$ cat src/rtl/qam_slicer_serdes_if.sv
// Sample-in / serial-bit-out handshake bundle for qam_slicer_serdes.
// The slave modport is the slicer's view; master is the upstream/downstream side.
interface qam_slicer_serdes_if #(
    parameter int SAMPLE_W = 8
);
    logic                       in_valid;
    logic                       in_ready;
    logic signed [SAMPLE_W-1:0] I_in;
    logic signed [SAMPLE_W-1:0] Q_in;
    logic                       bit_out;
    logic                       bit_valid;
    logic                       bit_ready;

    modport master (
        output in_valid, I_in, Q_in, bit_ready,
        input  in_ready, bit_out, bit_valid
    );

    modport slave (
        input  in_valid, I_in, Q_in, bit_ready,
        output in_ready, bit_out, bit_valid
    );
endinterface

$ cat src/rtl/qam_slicer_serdes.sv
// Hard-decision QPSK/16-QAM slicer with Gray demap, word FIFO and MSB-first serializer.
// Optional low-confidence counter enabled by defining QAM_LOWCONF_EN.
module qam_slicer_serdes #(
    parameter int SAMPLE_W     = 8,
    parameter int BITS_PER_SYM = 2,
    parameter int THRESH       = 32,
    parameter int FIFO_DEPTH   = 4
) (
    input  logic               CLOCK_256,
    input  logic               reset_n,
    qam_slicer_serdes_if.slave bus,
    output logic [15:0]        sym_count
`ifdef QAM_LOWCONF_EN
    ,
    output logic [15:0]        low_conf_count
`endif
);
    localparam int PTR_W = $clog2(FIFO_DEPTH);
    localparam int CNT_W = PTR_W + 1;
    localparam int BC_W  = $clog2(BITS_PER_SYM);
    localparam logic [BC_W-1:0] BC_LAST = BC_W'(BITS_PER_SYM - 1);

    typedef logic [BITS_PER_SYM-1:0] word_t;
    typedef enum logic {S_IDLE, S_SHIFT} state_t;

    state_t           state_q, state_d;
    logic             slicer_valid_q, slicer_valid_d;
    word_t            word_q, word_d;
    logic [PTR_W-1:0] wr_ptr_q, wr_ptr_d, rd_ptr_q, rd_ptr_d;
    logic [CNT_W-1:0] count_q, count_d;
    word_t            shift_q, shift_d;
    logic [BC_W-1:0]  bit_cnt_q, bit_cnt_d;
    logic             bit_valid_q, bit_valid_d;
    logic [15:0]      sym_count_q, sym_count_d;
    word_t            mem_q [FIFO_DEPTH];

    word_t sliced;
    logic  accept, push, pop, last_hs;

    // Sign bit gives the half-plane; 16-QAM adds an inner/outer magnitude bit.
    if (BITS_PER_SYM == 4) begin : g_qam16
        localparam logic [SAMPLE_W:0] THRESH_V = THRESH[SAMPLE_W:0];
        logic [SAMPLE_W:0] ext_i, ext_q, mag_i, mag_q;
        assign ext_i  = {bus.I_in[SAMPLE_W-1], bus.I_in};
        assign ext_q  = {bus.Q_in[SAMPLE_W-1], bus.Q_in};
        assign mag_i  = bus.I_in[SAMPLE_W-1] ? (~ext_i + 1'b1) : ext_i;
        assign mag_q  = bus.Q_in[SAMPLE_W-1] ? (~ext_q + 1'b1) : ext_q;
        assign sliced = {bus.I_in[SAMPLE_W-1], mag_i >= THRESH_V,
                         bus.Q_in[SAMPLE_W-1], mag_q >= THRESH_V};
    end else begin : g_qpsk
        assign sliced = {bus.I_in[SAMPLE_W-1], bus.Q_in[SAMPLE_W-1]};
    end

    // Slicer stage occupies a slot, so it is counted against FIFO capacity.
    assign bus.in_ready  = (count_q + CNT_W'(slicer_valid_q)) < CNT_W'(FIFO_DEPTH);
    assign accept        = bus.in_valid && bus.in_ready;
    assign push          = slicer_valid_q;
    assign last_hs       = (state_q == S_SHIFT) && bus.bit_ready && (bit_cnt_q == '0);
    assign pop           = (count_q != '0) && ((state_q == S_IDLE) || last_hs);
    assign bus.bit_out   = shift_q[BITS_PER_SYM-1];
    assign bus.bit_valid = bit_valid_q;
    assign sym_count     = sym_count_q;

    always_comb begin
        slicer_valid_d = accept;
        word_d         = accept ? sliced : word_q;
        wr_ptr_d       = push ? wr_ptr_q + PTR_W'(1) : wr_ptr_q;
        rd_ptr_d       = pop ? rd_ptr_q + PTR_W'(1) : rd_ptr_q;
        count_d        = count_q + CNT_W'(push) - CNT_W'(pop);
        state_d        = state_q;
        shift_d        = shift_q;
        bit_cnt_d      = bit_cnt_q;
        sym_count_d    = sym_count_q;
        case (state_q)
            S_IDLE: begin
                if (pop) begin
                    shift_d   = mem_q[rd_ptr_q];
                    bit_cnt_d = BC_LAST;
                    state_d   = S_SHIFT;
                end
            end
            default: begin
                if (bus.bit_ready) begin
                    shift_d   = shift_q << 1;
                    bit_cnt_d = bit_cnt_q - BC_W'(1);
                    if (bit_cnt_q == '0) begin
                        sym_count_d = sym_count_q + 16'd1;
                        // Reload straight from the FIFO so back-to-back words have no bubble.
                        if (pop) begin
                            shift_d   = mem_q[rd_ptr_q];
                            bit_cnt_d = BC_LAST;
                        end else begin
                            state_d = S_IDLE;
                        end
                    end
                end
            end
        endcase
        bit_valid_d = (state_d == S_SHIFT);
    end

    always_ff @(posedge CLOCK_256) begin
        if (push) mem_q[wr_ptr_q] <= word_q;
    end

`ifdef QAM_LOWCONF_EN
    localparam int GUARD = THRESH / 4;
    logic        lc_hit_q, lc_hit_d;
    logic [15:0] lc_count_q, lc_count_d;

    function automatic logic near_boundary(input logic [SAMPLE_W-1:0] x);
        int a;
        a = int'($signed(x));
        if (a < 0) a = -a;
        near_boundary = (a <= GUARD) ||
            ((BITS_PER_SYM == 4) && (a - THRESH <= GUARD) && (THRESH - a <= GUARD));
    endfunction

    always_comb begin
        lc_hit_d   = accept && (near_boundary(bus.I_in) || near_boundary(bus.Q_in));
        lc_count_d = (lc_hit_q && lc_count_q != 16'hFFFF) ? lc_count_q + 16'd1 : lc_count_q;
    end

    always_ff @(posedge CLOCK_256 or negedge reset_n) begin
        if (!reset_n) begin
            lc_hit_q   <= 1'b0;
            lc_count_q <= '0;
        end else begin
            lc_hit_q   <= lc_hit_d;
            lc_count_q <= lc_count_d;
        end
    end

    assign low_conf_count = lc_count_q;
`endif

    always_ff @(posedge CLOCK_256 or negedge reset_n) begin
        if (!reset_n) begin
            state_q        <= S_IDLE;
            slicer_valid_q <= 1'b0;
            word_q         <= '0;
            wr_ptr_q       <= '0;
            rd_ptr_q       <= '0;
            count_q        <= '0;
            shift_q        <= '0;
            bit_cnt_q      <= '0;
            bit_valid_q    <= 1'b0;
            sym_count_q    <= '0;
        end else begin
            state_q        <= state_d;
            slicer_valid_q <= slicer_valid_d;
            word_q         <= word_d;
            wr_ptr_q       <= wr_ptr_d;
            rd_ptr_q       <= rd_ptr_d;
            count_q        <= count_d;
            shift_q        <= shift_d;
            bit_cnt_q      <= bit_cnt_d;
            bit_valid_q    <= bit_valid_d;
            sym_count_q    <= sym_count_d;
        end
    end
endmodule

$ cat src/flat_wrapper.sv
// flat-port wrapper written by rule: the top's interface ports become plain ports
module qam_slicer_serdes_flat 
#(
    parameter int SAMPLE_W     = 8,
    parameter int BITS_PER_SYM = 2,
    parameter int THRESH       = 32,
    parameter int FIFO_DEPTH   = 4
)
  (CLOCK_256, reset_n, sym_count, bus_in_valid, bus_I_in, bus_Q_in, bus_bit_ready, bus_in_ready, bus_bit_out, bus_bit_valid);
  qam_slicer_serdes_if #(.SAMPLE_W(SAMPLE_W)) bus_i ();
  input  logic CLOCK_256;
  input  logic reset_n;
  output logic [15:0] sym_count;
  input wire logic [$bits(bus_i.in_valid)-1:0] bus_in_valid;
  input wire logic [$bits(bus_i.I_in)-1:0] bus_I_in;
  input wire logic [$bits(bus_i.Q_in)-1:0] bus_Q_in;
  input wire logic [$bits(bus_i.bit_ready)-1:0] bus_bit_ready;
  output wire logic [$bits(bus_i.in_ready)-1:0] bus_in_ready;
  output wire logic [$bits(bus_i.bit_out)-1:0] bus_bit_out;
  output wire logic [$bits(bus_i.bit_valid)-1:0] bus_bit_valid;
  assign bus_i.in_valid = bus_in_valid;
  assign bus_i.I_in = bus_I_in;
  assign bus_i.Q_in = bus_Q_in;
  assign bus_i.bit_ready = bus_bit_ready;
  assign bus_in_ready = bus_i.in_ready;
  assign bus_bit_out = bus_i.bit_out;
  assign bus_bit_valid = bus_i.bit_valid;
  qam_slicer_serdes #(.SAMPLE_W(SAMPLE_W), .BITS_PER_SYM(BITS_PER_SYM), .THRESH(THRESH), .FIFO_DEPTH(FIFO_DEPTH)) u_core (.CLOCK_256(CLOCK_256), .reset_n(reset_n), .bus(bus_i), .sym_count(sym_count));
endmodule
$ cat config.mk
export PLATFORM = ihp-sg13g2
export DESIGN_NAME = qam_slicer_serdes_flat
export DESIGN_NICKNAME = d
export VERILOG_FILES = /design/src/rtl/qam_slicer_serdes_if.sv /design/src/rtl/qam_slicer_serdes.sv /design/src/flat_wrapper.sv
export SDC_FILE = /design/constraint.sdc
export NUM_CORES = 1
export LEC_CHECK = 0
export BUFFER_PORTS_ARGS = -buffer_cell sg13g2_buf_2
export CORE_MARGIN = 18
export CORE_UTILIZATION = 35
export CTS_BUF_LIST = sg13g2_buf_4
export CTS_CLUSTER_DIAMETER = 120
export DETAILED_ROUTE_END_ITERATION = 8
export HOLD_SLACK_MARGIN = 0.06
export PLACE_DENSITY = 0.65
export SYNTH_ARGS = -nofsm -noshare
export SYNTH_HDL_FRONTEND = slang
export SYNTH_SLANG_ARGS = --single-unit
$ cat constraint.sdc
create_clock -name CLOCK_256 -period 1.6 [get_ports CLOCK_256]
set_clock_uncertainty 0.15 [all_clocks]
set_input_delay 0.32 -clock CLOCK_256 [delete_from_list [all_inputs] [get_ports CLOCK_256]]
set_output_delay 0.32 -clock CLOCK_256 [all_outputs]
set_load 0.01 [all_outputs]
# After elaboration in Yosys (flattened, before gate mapping)
# Memories as Yosys holds them, arrays and structs flattened.
# Cells that the tools add are included.
# classes
add_sub_neg	6
magnitude_cmp	1
eq_ne	1
n_mux	16
bitwise	2
reduce_logical	9
# op_table
operator	count
adder 16 x 1 -> 16 bit, second input constant	1
2-to-1 mux 1 bit	11
2-to-1 mux 2 bit	5
adder 2 x 1 -> 2 bit, second input constant	2
logical AND 1 bit	4
adder 3 x 1 -> 3 bit	1
less-than comparator 3 bit, second input constant	1
AND reduction 3 bit	1
nonzero test 3 bit	1
subtractor 3 x 1 -> 3 bit	1
inequality test 2 bit, second input constant	1
NOT 1 bit	2
AND reduction 2 bit	1
nonzero test 2 bit	1
logical OR 1 bit	1
subtractor 1 bit, second input constant	1
# word_totals
reg_bits	30
mem_bits_rw	8
inputBits	20
out_inout_bits	19
elab_cells	45
n_memories	1
# memory_table
memory	depth	width	read_ports	rd_clocked_by_memory_dff	wr	line_no	source
u_core.mem_q	4	2	1	0	1	qam_slicer_serdes.sv:35	word_t mem_q [FIFO_DEPTH];

# Longest topological paths before layout
# Gate-level depths: netlist of the first run.
# depth
depth_word	8
depth_mapped	5
ltp_nobuf	4

# Worst setup path after synthesis of the first run
# OpenSTA, ideal clock, no wires.
# synth_path
path_kind	input-to-reg
from	input port bus_bit_ready
to	register u_core.sym_count_q[12] (netlist: u_core.sym_count[12])
setup_ps	123
arrival_ps	1099
required_ps	1327
path_slack_ps	228
path_stages	4
n_path_buf	0
cell_sequence	nand3b_1 nor4_2 nand4_1 xnor2_1
# synth_between
elab_chain_len	1
# synth_lines
element	line_no	source
from (decl)	flat_wrapper.sv:17	input wire logic [$bits(bus_i.bit_ready)-1:0] bus_bit_ready;
AND reduction 3 bit (no line)	-	
to (signal assigned)	qam_slicer_serdes.sv:159	sym_count_q <= sym_count_d;
to (decl)	qam_slicer_serdes.sv:34	logic [15:0] sym_count_q, sym_count_d;
# Every way passes these cells.
# A chain may end at the register's enable or synchronous reset.

# Worst setup path in the final report of the first run
# layout_path
from	register u_core.sym_count_q[2] (netlist: u_core.sym_count[2])
to	register u_core.sym_count_q[8] (netlist: u_core.sym_count[8])
# layout_between
elab_chain_len	1
# layout_lines
element	line_no	source
adder 16 x 1 -> 16 bit	qam_slicer_serdes.sv:87	sym_count_d = sym_count_q + 16'd1;
# Every way passes these cells.

==> results of run 1 <==
power breakdown:
part / internal [uW] / switching, uW / total [uW]
Combinational: 391 / 255 / 647
Sequential: 1760 / 209 / 1960
Clock: 209 / 206 / 415
Total: 2360 / 670 / 3030
layout by cell type (no fill, tap or decap), types with 3 or more instances in the layout:
master    instances
o21ai_1           3
and4_1            4
buf_1             9
nand3_1           6
nand4_1           6
tiehi             8
nor3_1            4
buf_2            25
nand2_1          10
xor2_1            5
nor2_1            4
inv_1             9
xnor2_1          19
dfrbpq_1         38
buf_4             9
mux2_1           13
a21oi_1           3
stage by stage:
stage                     hold WS, ns  setup slack (ns)  cells
after floorplan                0.1276            0.2275    141
after global placement         0.1210            0.1124    174
after detailed placement       0.1201            0.1262    174
after CTS                      0.1238            0.2477    185
after global routing           0.1166            0.1463    185
final                          0.1288            0.2511    185
kinds of logic (layout without fill, tap and decap cells):
| family | count (synthesis) | in the layout | synth area share |
|---|---|---|---|
| xor+xnor | 24 | 24 | 0.1145 |
| flops | 38 | 38 | 0.6118 |
| simple gates | 40 | 40 | 0.1282 |
| mux | 15 | 15 | 0.1026 |
| buf+inv | 8 | 52 | 0.01491 |
| compound gates | 8 | 8 | 0.02563 |
| other cells | 1 | 8 | 0.002385 |
state kept, by name (all words and copies together), names as in the netlist, 2 cells and up:
register and cells:
u_core.sym_count 16, u_core.count_q 3, u_core.word_q 2, u_core.rd_ptr_q 2, u_core.wr_ptr_q 2, u_core.mem_q 8
u_core.shift_q 2
how the worst max path moves through the flow:
stage                                                   to  slack [ns]  cells past startpoint
after floorplan           u_core.sym_count[12]$_DFFE_PN0P_        0.23                      4
after global placement     u_core.sym_count[8]$_DFFE_PN0P_        0.11                      6
after detailed placement   u_core.sym_count[8]$_DFFE_PN0P_        0.13                      6
after CTS                  u_core.sym_count[8]$_DFFE_PN0P_        0.25                      5
after global routing       u_core.sym_count[8]$_DFFE_PN0P_        0.15                      5
final                      u_core.sym_count[8]$_DFFE_PN0P_        0.25                      5
routing by layer:
metal	part of all wire	vias up	global-route usage
Metal1	-	593	-
Metal2	0.53	422	0.09443
Metal3	0.47	4	0.06512
Metal4	0.0055	0	0
Metal5	0	-	0
worst register-to-register path, stage delays in order, from the launching register on:
cell and delay (ns):
dfrbpq_1 0.24, nand4_1 0.17, nor4_2 0.30, buf_2 0.18, nand3_1 0.10, xnor2_1 0.10
final cells by class:
cell class                 count  area [sq um]
tie                            8         58.06
fill                         511          4884
clock buffer                   9         130.6
multi-input combinational     87          1129
inverter                       7         38.10
timing repair buffer          34         292.1
sequential                    38          1862
clock inverter                 2         10.89
==> run summary, run 1 <==
register area share after synthesis: 0.6118
Overflow after GRT: 0
Worst-path clk slew: 0.04 ns
Slew Viols, Final: 0
max-fanout violation count: 0
Synth warnings: 1
CTS tree: built
flop2flop setup slack: 0.25 ns
Final Critical Period: 1.349 ns
area leader, netlist: dfrbpq_1
Setup Crit Path Kind: flop to flop
Post-Syn Area per Cell: 22.71 sq um
Post-CTS Setup Inserts: 0
max_cap viols: 0
Worst path max stage delay: 0.30 ns
Vert. Die Dim: 129.2 um
total global-route track usage: 0.03907
Pre-Repair DR Iteration Count: 4
RR Endpoint: u_core.sym_count[8]$_DFFE_PN0P_
# H-tree levels: 3
Post-Syn Area: 3043 sq um
via count: 1019
share of cells above drive strength 1: 0.1892
FF-to-FF path depth: 5
first-pass GRT wire length: 6739 um
Fmax achieved: 741.3 MHz
CP Max Fanout: 8
ranking of synthesized cells by area: dfrbpq_1 (61%), xnor2_1 (9.1%), mux2_1 (7.8%)
Netlist cell types: 23
synthesized flop and latch total: 38
initial antenna violation count: 0
status: finished, final reports clean
Post-synth top cells: dfrbpq_1 (38), xnor2_1 (19), mux2_1 (13)
core box area: 8404 sq um
Slew HR: 0.8668
tap cells: 0
dominant cell by count in the synthesized netlist: dfrbpq_1
Initial Util: 0.3620
num ports: 39
RSZ-0062 raised after global routing: no
worst skew pair latency: 0.23 ns
Final Hold Vio Count: 0
critical path's top delay family: simple AND/OR/NAND/NOR gates
wire length per cell: 23.72 um
Hold Crit Depth: 1
worst setup path start: u_core.sym_count[2]$_DFFE_PN0P_
maximum VDD drop: 8749 uV
remaining antenna violation count: 0
clock sink count: 38
hold-critical path endpoint: u_core.sym_count[15]$_DFFE_PN0P_
pin count of the biggest net entering global routing: 9
Buf+Inv Stages, Crit Path: 1
ant diodes: 0
vias in the first global route: 1100
CP arrival: 1.31 ns
drt drc: 0
final period utilization: 0.8431
I/O Buffers: 24
Post-CTS Hold Buffers: 0
final instance area: 3520 sq um
Synth top area share: 0.6118
Power Total: 3026 uW
Metal4 wire length: 24 um
PwrDens: 859.7 nW/um^2
Clock Tree Buf Depth: 2
placed cell areas: 3378 sq um
crit end category: flop
Pleak: 0.3217 uW
Cell Chain, Critical Path: nand4_1 > nor4_2 > buf_2 > nand3_1 > xnor2_1
Slew @ Worst Pin: 0.3340 ns
number of buffers created by CTS: 9
Hold Crit Start: u_core.sym_count[15]$_DFFE_PN0P_
Layout Nets: 205
reg-to-reg startpoint: u_core.sym_count[2]$_DFFE_PN0P_
Layout Utilization: 0.4188
Crit-path slowest cell: nor4_2
top_reg_cell synth: dfrbpq_1
CP required: 1.56 ns
WL Metal3: 2041 um
Worst Setup Start Kind: flop
Detailed Place HPWL: 3333 um
Syn Inst Count: 134
placer congestion estimate: 0.4967
DIE AREA: 16700 sq um
FP Rows: 24
Metal2 WL: 2322 um
Horiz. Die Dim: 129.2 um
Resized Gates After CTS: 0
Routed WL: 4388 um
Root Buffer: buf_4
drt via density: 5.508
1st-iter DRT viols: 31
Setup Viol. Count Final: 0
aggregate negative setup slack: 0 ns
hold crit path type: flop to flop
Area Overhead vs Synth: 15.68%
(Power assumes the default switching activity.)
==> run 2: changes to the inputs <==
- ABC_AREA: unset -> 1
- PLACE_DENSITY: 0.65 -> 0.67
- clock period: 1.6 -> 1.17 ns (I/O delays scaled with it)
==> run summary, run 2 <==
pin count of the biggest net entering global routing: 9
# H-tree levels: 3
Fillers: 501
Post-synth top cells: dfrbpq_1 (38), inv_1 (24), nand2_1 (19)
dominant cell by count in the synthesized netlist: dfrbpq_1
dpl cells: 223
final period utilization: 1.259
area leader, netlist: dfrbpq_1
aggregate negative setup slack: -2.056 ns
CP required: 1.12 ns
CP Max Fanout: 4
placed cell areas: 3504 sq um
drt drc: 0
Power Total: 4347 uW
Worst Setup Start Kind: flop
drt via density: 4.950
Netlist cell types: 24
RSZ-0062 raised after global routing: yes
max-fanout violation count: 0
Worst-path clk slew: 0.04 ns
final instance area: 3988 sq um
Slew HR: 0.9066
Overflow after GRT: 0
FP Rows: 24
number of buffers created by CTS: 9
remaining antenna violation count: 0
Layout Utilization: 0.4721
switching share of power: 0.2459
DIE AREA: 16800 sq um
final worst slack: -0.3033 ns
Slew Viols, Final: 0
Fmax achieved: 678.7 MHz
global route hottest layer: Metal2
failing checks: setup timing
Pre-Repair DR Iteration Count: 4
CTS tree: built
max_cap viols: 0
Layout Nets: 274
commonest non-fill, non-tap cell in the layout: dfrbpq_1
Syn Inst Count: 170
core box area: 8448 sq um
1st-iter DRT viols: 61
Cell Chain, Critical Path: nand2_2 > nor2_2 > nand3_1 > nor3_2 > nand4_1 > buf_2 > nor4_2 > buf_1 > xor2_1
worst skew pair latency: 0.23 ns
critical path's top delay family: simple AND/OR/NAND/NOR gates
Clock Tree Buf Depth: 2
placer congestion estimate: 0.4718
register area share after synthesis: 0.6071
crit end category: flop
Metal2 GRT Util: 0.1169
Detailed Place HPWL: 3582 um
first-pass GRT wire length: 8359 um
P_int: 3278 uW
Pleak: 0.2997 uW
share of power burned in the clock network: 0.141
Post-Syn Area per Cell: 18.04 sq um
synthesized flop and latch total: 38
Worst path max stage delay: 0.19 ns
max FFs per register: 16
Metal4 GRT Util: 0
Setup Crit Path Kind: flop to flop
Metal3 GRT Util: 0.06778
Area Overhead vs Synth: 30.06%
Synth top area share: 0.6071
tap cells: 0
Crit-path slowest cell: dfrbpq_2
Root Buffer: buf_4
num ports: 39
ant diodes: 0
Synth warnings: 1
maximum VDD drop: 6975 uV
vias in the first global route: 1429
ranking of synthesized cells by area: dfrbpq_1 (61%), xnor2_1 (6.2%), a21oi_1 (4.7%)
I/O Buffers: 24
via count: 1282
top_reg_cell synth: dfrbpq_1
Final Hold Vio Count: 0
reported net switching power: 1069 uW
clock sink count: 38
Vert. Die Dim: 129.6 um
CP arrival: 1.42 ns
Comb power frac: 0.269
Initial Util: 0.3630
wire length per cell: 19.17 um
initial antenna violation count: 0
Slew @ Worst Pin: 0.2342 ns
Final Critical Period: 1.473 ns
status: complete, but fails checks
Buf+Inv Stages, Crit Path: 2
most frequent cells in the layout: dfrbpq_1 (34), buf_1 (32), inv_1 (29), buf_2 (29), nand2_1 (16)
Post-Syn Area: 3066 sq um
PwrDens: 1090 nW/um^2
Setup Viol. Count Final: 9
Horiz. Die Dim: 129.6 um
total global-route track usage: 0.04456
hold crit path type: primary input to asynchronous set/reset pin
fin cells: 259
sequential share of power: 0.590
Routed WL: 4964 um
share of cells above drive strength 1: 0.2587
## run 2: changes by cell type in the layout (fill, tap and decap cells not counted), moves of 6 or more
cell and change:
a21oi_1 +10, buf_1 +23, o21ai_1 +8, inv_1 +20, mux2_1 -12, xnor2_1 -6
nand2_1 +6
## run 2: worst reg2reg max path, stage delays in order, from the launching register on
cell and delay, ns:
dfrbpq_2 0.19, nand2_2 0.06, nor2_2 0.07, nand3_1 0.12
nor3_2 0.13, nand4_1 0.11, buf_2 0.12, nor4_2 0.16
buf_1 0.12, xor2_1 0.11
## run 2: layout make-up
type / instances / area [sq um] / area share
tie cells: 8 / 58.06 / 0.01456
repair buffers: 68 / 638.7 / 0.1601
clock buffers: 9 / 130.6 / 0.03276
inverters: 24 / 137.9 / 0.03458
flip-flops and latches: 38 / 1869 / 0.4686
clock inverters: 7 / 38.10 / 0.009554
multi-input cells: 105 / 1116 / 0.2798
## run 2: logic make-up (layout without fill, tap and decap cells)
kind of cell | count (synthesis) | after routing | synth area share
simple gates | 59 | 59 | 0.1728
mux | 1 | 1 | 0.005917
other cells | 1 | 8 | 0.002367
compound gates | 28 | 28 | 0.08402
flops | 38 | 38 | 0.6071
buf+inv | 26 | 108 | 0.04734
xor+xnor | 17 | 17 | 0.08047
## run 2: through the flow
| step | worst slack [ns] | hold slack [ns] |
|---|---|---|
| floorplan | -0.4022 | 0.1159 |
| global placement | -0.3393 | 0.1283 |
| detailed placement | -0.3771 | 0.1322 |
| CTS | -0.2746 | 0.06108 |
| global route | -0.4294 | 0.06852 |
| finish | -0.3033 | 0.08751 |
## run 2: what timing repair did
action	CTS	global route
setup endpoints to repair	9	18
hold endpoints to repair	2	3
pin swaps	7	10
hold buffers	2	1
gates resized for setup	12	18
setup buffers	50	5
## run 2: worst paths after layout
kind / from / end / slack (ns) / cells past startpoint
min: reset_n / u_core.sym_count[11]$_DFFE_PN0P_ / 0.09 / 1
max: u_core.state_q$_DFF_PN0_ / u_core.sym_count[12]$_DFFE_PN0P_ / -0.30 / 9
max reg2reg: u_core.state_q$_DFF_PN0_ / u_core.sym_count[12]$_DFFE_PN0P_ / -0.30 / 9
min in group CLOCK_256: u_core.shift_q[1]$_DFFE_PN0P_ / u_core.shift_q[1]$_DFFE_PN0P_ / 0.14 / 2
min reg2reg: u_core.shift_q[1]$_DFFE_PN0P_ / u_core.shift_q[1]$_DFFE_PN0P_ / 0.14 / 2
max in group asynchronous: reset_n / u_core.sym_count[0]$_DFFE_PN0P_ / 0.47 / 2
## run 2: routing by layer
layer   vias to the layer above  wire length [um]
Metal1                      745                 -
Metal2                      533              2775
Metal4                        0                18
Metal3                        4              2171
Metal5                        -                 0
## run 2: power by group through the flow
stage          clock network [uW]  logic, uW  registers (uW)
2_1_floorplan                   0        619            2580
6_report                      612       1170            2570
5_1_grt                       692       1340            2610
3_5_place_dp                    0        988            2580
4_1_cts                       629       1140            2560
3_3_place_gp                    0        957            2570
==> run 3: changes to the inputs <==
- CELL_PAD_IN_SITES_DETAIL_PLACEMENT: unset -> 1
- CELL_PAD_IN_SITES_GLOBAL_PLACEMENT: unset -> 1
- PLACE_DENSITY: 0.67 -> 0.79
==> run summary, run 3 (synthesis gave the netlist of run 2 again) <==
Pre-Repair DR Iteration Count: 3
Setup Crit Path Kind: flop to flop
PwrDens: 1106 nW/um^2
Vert. Die Dim: 129.6 um
number of buffers created by CTS: 9
ant diodes: 0
critical path's top delay family: simple AND/OR/NAND/NOR gates
FF+latch area: 1869 sq um
Detailed Place HPWL: 4095 um
Setup Viol. Count Final: 10
Worst-path clk slew: 0.04 ns
via count: 1304
Metal2 WL: 3343 um
max-fanout violation count: 0
Buf+Inv Stages, Crit Path: 2
FP Rows: 24
status: complete, but fails checks
I/O Buffers: 24
failing checks: setup timing
initial antenna violation count: 0
Crit-path slowest cell: dfrbpq_2
1st-iter DRT viols: 46
max_cap viols: 0
CTS tree: built
clock sink count: 38
WL Metal3: 2253 um
drt via density: 5.175
crit end category: flop
Worst Setup Start Kind: flop
CP arrival: 1.41 ns
multi-input logic area: 1085 sq um
Layout Utilization: 0.4633
Worst path max stage delay: 0.19 ns
hold crit path type: primary input to asynchronous set/reset pin
num ports: 39
commonest non-fill, non-tap cell in the layout: dfrbpq_1
wire length per cell: 22.22 um
share of cells above drive strength 1: 0.2381
core box area: 8448 sq um
CP required: 1.13 ns
tap cells: 0
placer congestion estimate: 0.4672
Fmax achieved: 692.8 MHz
total global-route track usage: 0.04747
worst skew pair latency: 0.23 ns
Area Overhead vs Synth: 27.63%
first-pass GRT wire length: 8726 um
Slew Viols, Final: 0
vias in the first global route: 1420
Pleak: 0.2789 uW
final worst slack: -0.2734 ns
drt drc: 0
RSZ-0062 raised after global routing: yes
Final Hold Vio Count: 0
Cell Chain, Critical Path: nand2_2 > nor2_2 > nand3_1 > nor3_2 > nand4_1 > buf_2 > buf_2 > nor3_2 > nand4_1 > xnor2_1
CP Max Fanout: 2
Horiz. Die Dim: 129.6 um
Overflow after GRT: 0
final period utilization: 1.234
Root Buffer: buf_4
Initial Util: 0.3630
Clock Tree Buf Depth: 2
Fillers: 591
DIE AREA: 16800 sq um
pin count of the biggest net entering global routing: 9
most frequent cells in the layout: dfrbpq_1 (34), buf_2 (30), buf_1 (29)
Metal4 wire length: 2 um
Layout Nets: 272
# H-tree levels: 3
max FFs per register: 16
Slew @ Worst Pin: 0.2285 ns
Power Total: 4329 uW
Top Layer Used: Metal4
remaining antenna violation count: 0
Slew HR: 0.9089
maximum VDD drop: 9114 uV
Routed WL: 5600 um
Final Critical Period: 1.443 ns
==> run 3: cell types whose count changed in the layout (fill, tap and decap cells not counted), sizes merged <==
cell  change
buf       -2
inv       -5
==> run 3: area by class of cell <==
cell class / count / share of cell area
Sequential cell: 38 / 0.4775
Multi-Input combinational cell: 105 / 0.2772
Timing Repair Buffer: 66 / 0.1599
Inverter: 24 / 0.03431
Clock buffer: 9 / 0.03338
Tie cell: 8 / 0.01484
Clock inverter: 2 / 0.002782
==> run 3: final timing paths <==
path                       slack (ns)                          endpoint  cells past startpoint                              from
hold / removal                   0.10  u_core.sym_count[10]$_DFFE_PN0P_                      1                           reset_n
setup / recovery                -0.27  u_core.sym_count[15]$_DFFE_PN0P_                     10          u_core.state_q$_DFF_PN0_
min in group CLOCK_256           0.14  u_core.sym_count[15]$_DFFE_PN0P_                      1  u_core.sym_count[15]$_DFFE_PN0P_
setup reg to reg                -0.27  u_core.sym_count[15]$_DFFE_PN0P_                     10          u_core.state_q$_DFF_PN0_
hold reg to reg                  0.14  u_core.sym_count[15]$_DFFE_PN0P_                      1  u_core.sym_count[15]$_DFFE_PN0P_
max in group asynchronous        0.47  u_core.sym_count[13]$_DFFE_PN0P_                      2                           reset_n
==> run 3: worst reg2reg max path: stages, from the launching register on <==
cell      delay [ns]
dfrbpq_2        0.19
nand2_2         0.06
nor2_2          0.07
nand3_1         0.12
nor3_2          0.10
nand4_1         0.12
buf_2           0.12
buf_2           0.08
nor3_2          0.08
nand4_1         0.13
xnor2_1         0.12
==> run 3: what timing repair did <==
action | 4_1_cts | 5_1_grt
setup buffers | 6 | 5
hold buffers | 3 | 0
endpoints found under the hold margin | 3 | 0
endpoints found under the setup margin | 10 | 17
gates cloned | 0 | 0
pin swaps | 5 | 7
resized for setup | 8 | 11
==> run 3: report_power, final <==
group          switching [uW]  internal (uW)  total (uW)
clock                     300            287         587
sequential                185           2390        2570
combinational             593            574        1170
total                    1080           3250        4330
==> run 3: routing by layer <==
layer   vias up  global-route usage
Metal5        -                   0
Metal4        0                   0
Metal3        2             0.06716
Metal2      563              0.1313
Metal1      739                   -
==> run 3: per-stage QoR <==
| step | worst slack (ns) | hold slack, ns | area [sq um] | TNS, ns | cells |
|---|---|---|---|---|---|
| 2_1_floorplan | -0.4022 | 0.1159 | 3119 | -2.201 | 177 |
| 3_3_place_gp | -0.3337 | 0.1256 | 3560 | -2.056 | 227 |
| 3_5_place_dp | -0.3878 | 0.1266 | 3560 | -2.236 | 227 |
| 5_1_grt | -0.3940 | 0.08416 | 3914 | -2.784 | 252 |
| 4_1_cts | -0.2908 | 0.09594 | 3830 | -1.817 | 247 |
| 6_report | -0.2734 | 0.1007 | 3914 | -1.763 | 252 |
